**src/rtl/seg7_scan_mux.sv**
```systemverilog
// rtl/seg7_scan_mux.sv - multiplexed 7-segment scanner with blanking, digit masking and PWM brightness
module seg7_scan_mux #(
  parameter int DIGITS       = 8,
  parameter int SHOW_CYCLES  = 50000,
  parameter int BLANK_CYCLES = 16
) (
  input  logic                   clk,
  input  logic                   rst_n,
  input  logic [DIGITS-1:0][6:0] seg_in,
  input  logic [DIGITS-1:0]      dp_in,
  input  logic [DIGITS-1:0]      digit_en,
  input  logic [3:0]             bright,
  output logic [6:0]             seg_out,
  output logic                   dp_out,
  output logic [DIGITS-1:0]      an_out,
  output logic                   frame_tick
);

  localparam int MAXC  = (SHOW_CYCLES > BLANK_CYCLES) ? SHOW_CYCLES : BLANK_CYCLES;
  localparam int CNT_W = (MAXC > 1) ? $clog2(MAXC) : 1;
  localparam int IDX_W = (DIGITS > 1) ? $clog2(DIGITS) : 1;

  typedef enum logic {BLANK, SHOW} state_t;

  state_t            state, state_n;
  logic [CNT_W-1:0]  cnt, cnt_n;
  logic [IDX_W-1:0]  idx, idx_n;
  logic [3:0]        pwm_cnt, pwm_n;
  logic              wrap;

  // pattern captured at the start of a slot so mid-slot input changes cannot tear the digit
  logic [6:0]        lat_seg, lat_seg_d;
  logic              lat_dp, lat_dp_d;
  logic              lat_en, lat_en_d;

  logic [6:0]        seg_d;
  logic              dp_d;
  logic [DIGITS-1:0] an_d;
  logic              tick_d;

  // state, counters, latched pattern and output registers; reset forces everything dark
  always_ff @(posedge clk or negedge rst_n) begin
    if (!rst_n) begin
      state      <= BLANK;
      cnt        <= '0;
      idx        <= '0;
      pwm_cnt    <= '0;
      lat_seg    <= 7'h7F;
      lat_dp     <= 1'b1;
      lat_en     <= 1'b0;
      seg_out    <= 7'h7F;
      dp_out     <= 1'b1;
      an_out     <= '1;
      frame_tick <= 1'b0;
    end else begin
      state      <= state_n;
      cnt        <= cnt_n;
      idx        <= idx_n;
      pwm_cnt    <= pwm_n;
      lat_seg    <= lat_seg_d;
      lat_dp     <= lat_dp_d;
      lat_en     <= lat_en_d;
      seg_out    <= seg_d;
      dp_out     <= dp_d;
      an_out     <= an_d;
      frame_tick <= tick_d;
    end
  end

  // slot sequencing: blanking gap, then the digit's show window, then advance to the next digit
  always_comb begin
    state_n = state;
    cnt_n   = cnt + CNT_W'(1);
    idx_n   = idx;
    pwm_n   = pwm_cnt;
    wrap    = 1'b0;
    case (state)
      BLANK: begin
        if (cnt == CNT_W'(BLANK_CYCLES - 1)) begin
          state_n = SHOW;
          cnt_n   = '0;
          pwm_n   = '0;
        end
      end
      SHOW: begin
        pwm_n = pwm_cnt + 4'd1;
        if (cnt == CNT_W'(SHOW_CYCLES - 1)) begin
          state_n = BLANK;
          cnt_n   = '0;
          if (idx == IDX_W'(DIGITS - 1)) begin
            idx_n = '0;
            wrap  = 1'b1;
          end else begin
            idx_n = idx + IDX_W'(1);
          end
        end
      end
      default: begin
        state_n = BLANK;
        cnt_n   = '0;
      end
    endcase
  end

  // next output values, derived from the next state so anode and segments always change together
  always_comb begin
    lat_seg_d = lat_seg;
    lat_dp_d  = lat_dp;
    lat_en_d  = lat_en;
    seg_d     = 7'h7F;
    dp_d      = 1'b1;
    an_d      = '1;
    tick_d    = wrap;
    if (state == BLANK && state_n == SHOW) begin
      lat_seg_d = seg_in[idx];
      lat_dp_d  = dp_in[idx];
      lat_en_d  = digit_en[idx];
    end
    if (state_n == SHOW) begin
      seg_d = lat_seg_d;
      dp_d  = lat_dp_d;
      if (lat_en_d && (pwm_n <= bright)) begin
        an_d = ~(DIGITS'(1) << idx_n);
      end
    end
  end

endmodule
```
**config.mk**
```make
export PLATFORM = asap7
export DESIGN_NAME = seg7_scan_mux
export DESIGN_NICKNAME = d
export VERILOG_FILES = /design/src/rtl/seg7_scan_mux.sv
export SDC_FILE = /design/constraint.sdc
export NUM_CORES = 1
export LEC_CHECK = 0
export ABC_AREA = 1
export BUFFER_PORTS_ARGS = -buffer_cell BUFx2_ASAP7_75t_R
export CAP_MARGIN = 20
export CELL_PAD_IN_SITES_DETAIL_PLACEMENT = 1
export CELL_PAD_IN_SITES_GLOBAL_PLACEMENT = 2
export CORE_MARGIN = 1.5
export CORE_UTILIZATION = 38
export CORNER = BC
export DETAILED_ROUTE_END_ITERATION = 8
export PLACE_DENSITY = 0.95
export SYNTH_ARGS = -nofsm -noshare
export SYNTH_HDL_FRONTEND = slang
export SYNTH_SLANG_ARGS = --single-unit
```
**constraint.sdc**
```tcl
# times in ps, capacitances in fF
create_clock -name clk -period 420 [get_ports clk]
set_input_delay 42 -clock clk [delete_from_list [all_inputs] [get_ports clk]]
set_output_delay 42 -clock clk [all_outputs]
set_load 10 [all_outputs]
```
==> results.sh, run 1 <==
export IMPL_clockBufferDepth=2
export IMPL_wl_per_cell_um=1.81
export IMPL_slowest_delay_ps=89
export IMPL_p_seq_share_pct=45.7
export IMPL_gp_congestion=0.536
export IMPL_min_period_over_period_pct=63.2
export IMPL_yosys_area_top_type="DFFASRHQNx1"
export IMPL_initial_core_util_pct=38.6
export IMPL_grt_max_degree=51
export IMPL_total_power_mw=0.285
export IMPL_async_reset_ff_share_pct=100
export IMPL_critPathArrivalTime_ps=298
export IMPL_combPwrFrac_pct=16.0
export IMPL_final_setup_skew_ps=3.66
export IMPL_setup_violations=0
export IMPL_synth_area_top_cells="DFFASRHQNx1, OA21x2, OAI21x1"
export IMPL_crit_path_top_delay_cell="DFFASRHQNx1"
export IMPL_syn_cell_area_um2=48.1
export IMPL_crit_fanout=15
export IMPL_critPathCaptureType="flop"
export IMPL_die_h_um=14.2
export IMPL_critPathKind="flop to flop"
export IMPL_status="finished, final reports clean"
export IMPL_yosysSeqAreaShare_pct=39.4
export IMPL_cts_tree="built"
export IMPL_vias_per_cell=5.93
export IMPL_critical_path_top_delay_family="flip-flops"
export IMPL_drv_cap=0
export IMPL_cts_setup_buffers=0
export IMPL_drt_wl_total_mm=1.02
export IMPL_ant_nets=0
export IMPL_multi_input_area_um2=25.5
export IMPL_hold_violations=0
export IMPL_timing_fmax_mhz=3770
export IMPL_yosysWarnings=1
export IMPL_numPortBuffers=94
export IMPL_rows=41
export IMPL_drtPass1Iterations=2
export IMPL_clockPowerShare_pct=38.3
export IMPL_grt_pass1_vias=3430
export IMPL_rsz0062_at_grt="no"
export IMPL_pin_count=95
export IMPL_yosysTopAreaCellShare_pct=39.4
export IMPL_cts_inserted_buffers=5
export IMPL_dieArea_um2=203
export IMPL_p_int_mw=0.197
export IMPL_clk_pin_slew_ps=23
export IMPL_leakagePower_nw=32.7
export IMPL_n_antenna_cell=0
export IMPL_register_area_um2=19.0
export IMPL_path_cells="INVx1 > AOI21x1 > OAI21x1 > OAI21x1 > NAND2x1 > AOI21x1 > NAND3x1"
export IMPL_synth_seq_cells=50
export IMPL_hp_class="primary input to async pin"
export IMPL_period_minus_slack_ps=266
export IMPL_synthTopCellsByCount="OA21x2, DFFASRHQNx1, OAI21x1"
export IMPL_tightestPinTransition_ps=216
export IMPL_power_density_nw_per_um2=4810
export IMPL_switching_share_pct=30.8
export IMPL_nets=558
export IMPL_coreArea_um2=124
export IMPL_timing_critical_path_buf_inv=1
export IMPL_cts_max_level=2
export IMPL_startpoint_type="flop"
export IMPL_grt_usage_pct=6.45
export IMPL_tns_ps=0
export IMPL_design_area_um2=59.2
export IMPL_synth_main_ff_cell="DFFASRHQNx1"
export IMPL_drive_gt1_share_pct=44.3
export IMPL_n_fill_cell=863
export IMPL_synth_most_common_cell="OA21x2"
export IMPL_worstSkewPairLatency_ps=44
export IMPL_syn2layout_area_growth_pct=23.1
export IMPL_finalMaxSlewViolations=0
export IMPL_die_w_um=14.2
export IMPL_synth_cells=342
export IMPL_syn_avg_cell_area_um2=0.141
export IMPL_grt_pass1_wl_mm=1.68
export IMPL_power_switching_mw=0.0878
export IMPL_max_vdd_ir_drop_mv=2.79
export IMPL_ys_types=32
export IMPL_clockRootBuffer="BUFx4"
export IMPL_cp_data_required_time_ps=452
export IMPL_drt_iter0_drc=27
export IMPL_placedInstanceArea_um2=58.3
export IMPL_hold_buffers=0
export IMPL_cts_sinks=50
export IMPL_drc_errors=0
export IMPL_gr_total_overflow=0
export IMPL_postCtsResizedCells=0
export IMPL_slew_headroom_pct=32.5
export IMPL_post_dp_hpwl_um=856
export IMPL_vias=3338
layout by cell type, fill, tap and decap left out:
| cell | instances |
|---|---|
| INVx1 | 41 |
| TIEHIx1 | 50 |
| AO21x1 | 18 |
| OR4x1 | 2 |
| NOR2x1 | 21 |
| BUFx2 | 94 |
| NAND2x1 | 15 |
| AND4x1 | 1 |
| OA21x2 | 56 |
| BUFx12 | 1 |
| AND2x4 | 1 |
| OAI21x1 | 45 |
| NAND2x2 | 12 |
| AO21x2 | 1 |
| OR2x2 | 10 |
| INVx2 | 3 |
| AND4x2 | 1 |
| OR3x1 | 1 |
| AOI21x1 | 8 |
| DFFASRHQNx1 | 50 |
| AND2x2 | 4 |
| INVx5 | 2 |
| BUFx3 | 3 |
| NOR3x1 | 1 |
| AND3x1 | 7 |
| INVx3 | 2 |
| NOR3x2 | 2 |
| XOR2x2 | 10 |
| BUFx4 | 5 |
| NOR2x2 | 6 |
| NAND3x1 | 8 |
registers in the layout (all words and copies together) (netlist names):
register    count
lat_seg         7
seg_out         7
lat_en          1
pwm_cnt         4
lat_dp          1
frame_tick      1
state           1
cnt            16
dp_out          1
idx             3
an_out          8
cell families after synthesis:
| logic type | share of synthesized area (%) |
|---|---|
| compound gates | 28.2 |
| simple gates | 21.4 |
| buf+inv | 7.46 |
| flops | 39.4 |
| xor+xnor | 3.34 |
| other cells | 0.0910 |
final cells by class:
type | count | share of cell area [%]
Timing Repair Buffer | 97 | 12.0
Clock inverter | 2 | 0.296
Sequential cell | 50 | 32.0
Inverter | 46 | 3.62
Tap cell | 82 | 4.04
Tie cell | 50 | 3.70
Clock buffer | 6 | 1.26
Multi-Input combinational cell | 230 | 43.0
power groups by stage:
stage               clock (mW)  combinational, mW  sequential (mW)
CTS                      0.111             0.0460            0.130
detailed placement           0             0.0459            0.134
finish                   0.109             0.0457            0.130
global route             0.115             0.0482            0.130
floorplan                    0             0.0224            0.134
global placement             0             0.0456            0.134
per-stage QoR:
stage / setup WS (ps) / hold WS [ps] / cells / utilization [%]
3_3_place_gp: 156 / 36.1 / 555 / 46.9
4_1_cts: 153 / 28.1 / 563 / 47.6
3_5_place_dp: 154 / 36.7 / 555 / 46.9
5_1_grt: 142 / 29.0 / 563 / 47.6
2_1_floorplan: 188 / 16.2 / 391 / -
6_report: 154 / 22.4 / 563 / 47.6
worst paths after layout:
| path | startpoint | endpoint | slack, ps | depth (start not counted) |
|---|---|---|---|---|
| setup / recovery | idx[2] | an_out[6] | 154 | 7 |
| hold / removal | rst_n | cnt[1] | 22 | 1 |
| setup reg to reg | idx[2] | an_out[6] | 154 | 7 |
| hold reg to reg | lat_seg[2] | lat_seg[2] | 36 | 1 |
| max in group asynchronous | rst_n | an_out[4] | 302 | 1 |
| min in group clk | digit_en[5] | lat_en | 29 | 5 |
routing by layer:
| metal | wire length [um] | vias to the layer above | global-route usage, % | part of all wire, % |
|---|---|---|---|---|
| M7 | 0 | - | 0 | 0 |
| M2 | 386 | 1776 | 13.5 | 38 |
| M1 | - | 1342 | - | - |
| M6 | 0 | 0 | 0 | 0 |
| M3 | 472 | 168 | 12.5 | 46 |
| M4 | 105 | 52 | 3.59 | 10 |
| M5 | 56 | 0 | 2.12 | 5.5 |
(Power assumes the default switching activity.)
==> inputs of run 2 (changes only) <==
ABC_AREA = 0   (was 1)
CORE_UTILIZATION = 31   (was 38)
PLACE_DENSITY = 0.89   (was 0.95)
clock period = 240 ps   (was 420 ps; I/O delays follow)
==> run 2 against run 1 <==
The flow now finishes with violations (negative hold slack, negative setup slack). Register-to-register slack worse by 160 ps. Final cell count is 10% higher. Total power rose by 77%. Critical path depth is 1 higher. Sequential share of layout area is 1.2 points lower. Largest power group unchanged.
==> results.sh, run 2 <==
export IMPL_status="finished, violations left"
export IMPL_failed_checks="negative hold slack, negative setup slack"
export IMPL_leakagePower_nw=37.4
export IMPL_final_common_cell="BUFx2"
export IMPL_clockRootBuffer="BUFx4"
export IMPL_synth_cells=362
export IMPL_yosysWarnings=1
export IMPL_grt_pass1_vias=3831
export IMPL_rows=45
export IMPL_drc_errors=0
export IMPL_syn_cell_area_um2=46.9
export IMPL_yosysTopAreaCellShare_pct=40.4
export IMPL_cts_inserted_buffers=5
export IMPL_die_w_um=15.3
export IMPL_n_antenna_cell=0
export IMPL_finalMaxSlewViolations=0
export IMPL_grt_busiest_layer="M2"
export IMPL_cts_sinks=50
export IMPL_clockBufferDepth=2
export IMPL_grt_max_degree=65
export IMPL_largestRegisters="cnt (16), an_out (8)"
export IMPL_setup_violations=9
export IMPL_rsz0062_at_grt="yes"
export IMPL_yosys_area_top_type="DFFASRHQNx1"
export IMPL_regMostFlops="cnt"
export IMPL_grt_use_m3_pct=12.0
export IMPL_drt_iter0_drc=115
export IMPL_max_vdd_ir_drop_mv=3.16
export IMPL_layout_common_cells="BUFx2, INVx1, NAND2x1, DFFASRHQNx1, TIEHIx1"
export IMPL_timing_critical_path_buf_inv=1
export IMPL_crit_path_top_delay_cell="DFFASRHQNx1"
export IMPL_path_common_cell="AND3x1"
export IMPL_utilization_pct=41.3
export IMPL_initial_core_util_pct=31.5
export IMPL_synthTopCellsByCount="INVx1, NAND2x1, DFFASRHQNx1"
export IMPL_post_dp_hpwl_um=964
export IMPL_gr_total_overflow=0
export IMPL_gp_congestion=0.551
export IMPL_cp_data_required_time_ps=272
export IMPL_cts_max_level=2
export IMPL_dieArea_um2=234
export IMPL_synth_seq_cells=50
export IMPL_critPathArrivalTime_ps=276
export IMPL_min_period_over_period_pct=102
export IMPL_drv_cap=0
export IMPL_crit_fanout=5
export IMPL_pin_count=95
export IMPL_slew_headroom_pct=58.0
export IMPL_critical_path_top_delay_family="simple AND/OR/NAND/NOR gates"
export IMPL_hold_violations=3
export IMPL_drtPass1Iterations=4
export IMPL_syn2layout_area_growth_pct=31.4
export IMPL_async_reset_ff_share_pct=100
export IMPL_path_cells="OR4x2 > OR5x1 > BUFx3 > OR3x4 > AND2x4 > AND3x1 > AND3x1 > NAND2x1"
export IMPL_vias=3775
export IMPL_wl_per_cell_um=1.90
export IMPL_hp_class="primary input to async pin"
export IMPL_yosysSeqAreaShare_pct=40.4
export IMPL_tightestPinTransition_ps=134
export IMPL_timing_rr_start="cnt[1]"
export IMPL_timing_fmax_mhz=4100
export IMPL_setup_ws_ps=-3.76
export IMPL_hold_buffers=0
export IMPL_whs_ps=-1.02
export IMPL_rrSetupSlack_ps=-4
export IMPL_drt_wl_total_mm=1.18
export IMPL_cts_tree="built"
export IMPL_use_m2_pct=13.4
export IMPL_slowest_delay_ps=45
export IMPL_numPortBuffers=94
export IMPL_nets=607
export IMPL_n_fill_cell=993
export IMPL_startpoint_type="flop"
export IMPL_vias_per_cell=6.09
export IMPL_synth_most_common_cell="INVx1"
export IMPL_clk_pin_slew_ps=22
export IMPL_ant_nets=0
export IMPL_critPathCaptureType="flop"
export IMPL_final_setup_skew_ps=3.38
export IMPL_grt_pass1_wl_mm=1.87
export IMPL_cp_startpoint="cnt[1]"
export IMPL_ys_types=38
export IMPL_largest_reg_flops=16
export IMPL_synth_main_ff_cell="DFFASRHQNx1"
export IMPL_drive_gt1_share_pct=41.7
export IMPL_power_density_nw_per_um2=8170
export IMPL_die_h_um=15.3
export IMPL_synth_area_top_cells="DFFASRHQNx1, NAND2x1, OA211x2"
export IMPL_use_m4_pct=1.58
export IMPL_grt_usage_pct=6.24
export IMPL_period_minus_slack_ps=244
export IMPL_worstSkewPairLatency_ps=44
export IMPL_syn_avg_cell_area_um2=0.129
export IMPL_critPathKind="flop to flop"
export IMPL_coreArea_um2=149
[run 2: stage by stage]
stage / TNS [ps] / std cells / total power, mW / setup slack, ps / instance area [um^2]
2_1_floorplan: -126 / 411 / 0.285 / -26.3 / 49.1
3_5_place_dp: -8.64 / 610 / 0.331 / -3.18 / 60.3
4_1_cts: -1.35 / 620 / 0.507 / -0.445 / 61.6
6_report: -27.8 / 620 / 0.503 / -3.76 / 61.6
3_3_place_gp: 0 / 610 / 0.330 / 0.220 / 60.3
5_1_grt: -66.2 / 620 / 0.521 / -8.52 / 61.6
[run 2: logic make-up after synthesis]
kind of cell / count (synthesis) / synth area share [%]
buffers and inverters: 88 / 10.3
xor gates and xnor gates: 13 / 4.48
other: 1 / 0.0933
adders and majority gates: 1 / 0.280
and+or+nand+nor: 144 / 28.3
AOI/OAI and AO/OA: 65 / 16.1
DFF: 50 / 40.4
[run 2: repair_timing]
| action | 4_1_cts | 5_1_grt |
|---|---|---|
| resized for setup | 1 | 0 |
| pin swaps | 3 | 3 |
| endpoints found under the setup margin | 8 | 9 |
| setup buffers | 2 | 0 |
[run 2: power breakdown]
part	total, mW	internal [mW]	switching (mW)	leakage [nW]
logic	0.0966	0.0459	0.0506	31.0
registers	0.227	0.225	0.00197	5.70
clock network	0.180	0.0754	0.104	0.676
[run 2: layout make-up]
| class | instances | area [um^2] | share of cell area (%) |
|---|---|---|---|
| Inverter | 67 | 2.97 | 4.83 |
| Clock buffer | 6 | 0.685 | 1.11 |
| Timing Repair Buffer | 132 | 10.6 | 17.3 |
| Sequential cell | 50 | 19.0 | 30.8 |
| Tie cell | 50 | 2.19 | 3.55 |
| Clock inverter | 2 | 0.394 | 0.639 |
| Tap cell | 90 | 2.62 | 4.26 |
| Multi-Input combinational cell | 223 | 23.1 | 37.5 |
[run 2: path summary, 6_finish.rpt]
kind                               to  cells after the start
max                         an_out[3]                      8
min                            idx[0]                      1
max reg2reg                 an_out[3]                      8
min reg2reg                seg_out[4]                      2
max in group asynchronous      cnt[5]                      2
min in group clk            an_out[7]                      4
[run 2: worst register-to-register path: cells and delay by family (launching register included)]
family / cells / stage delay (ps)
buf+inv: 1 / 24
flops: 1 / 45
simple gates: 7 / 163
[run 2: metal layers]
metal  routed length, um  up-vias
M6                     0        0
M2                   448     2035
M7                     0        -
M1                     -     1471
M5                   108        0
M4                    84       72
M3                   539      197
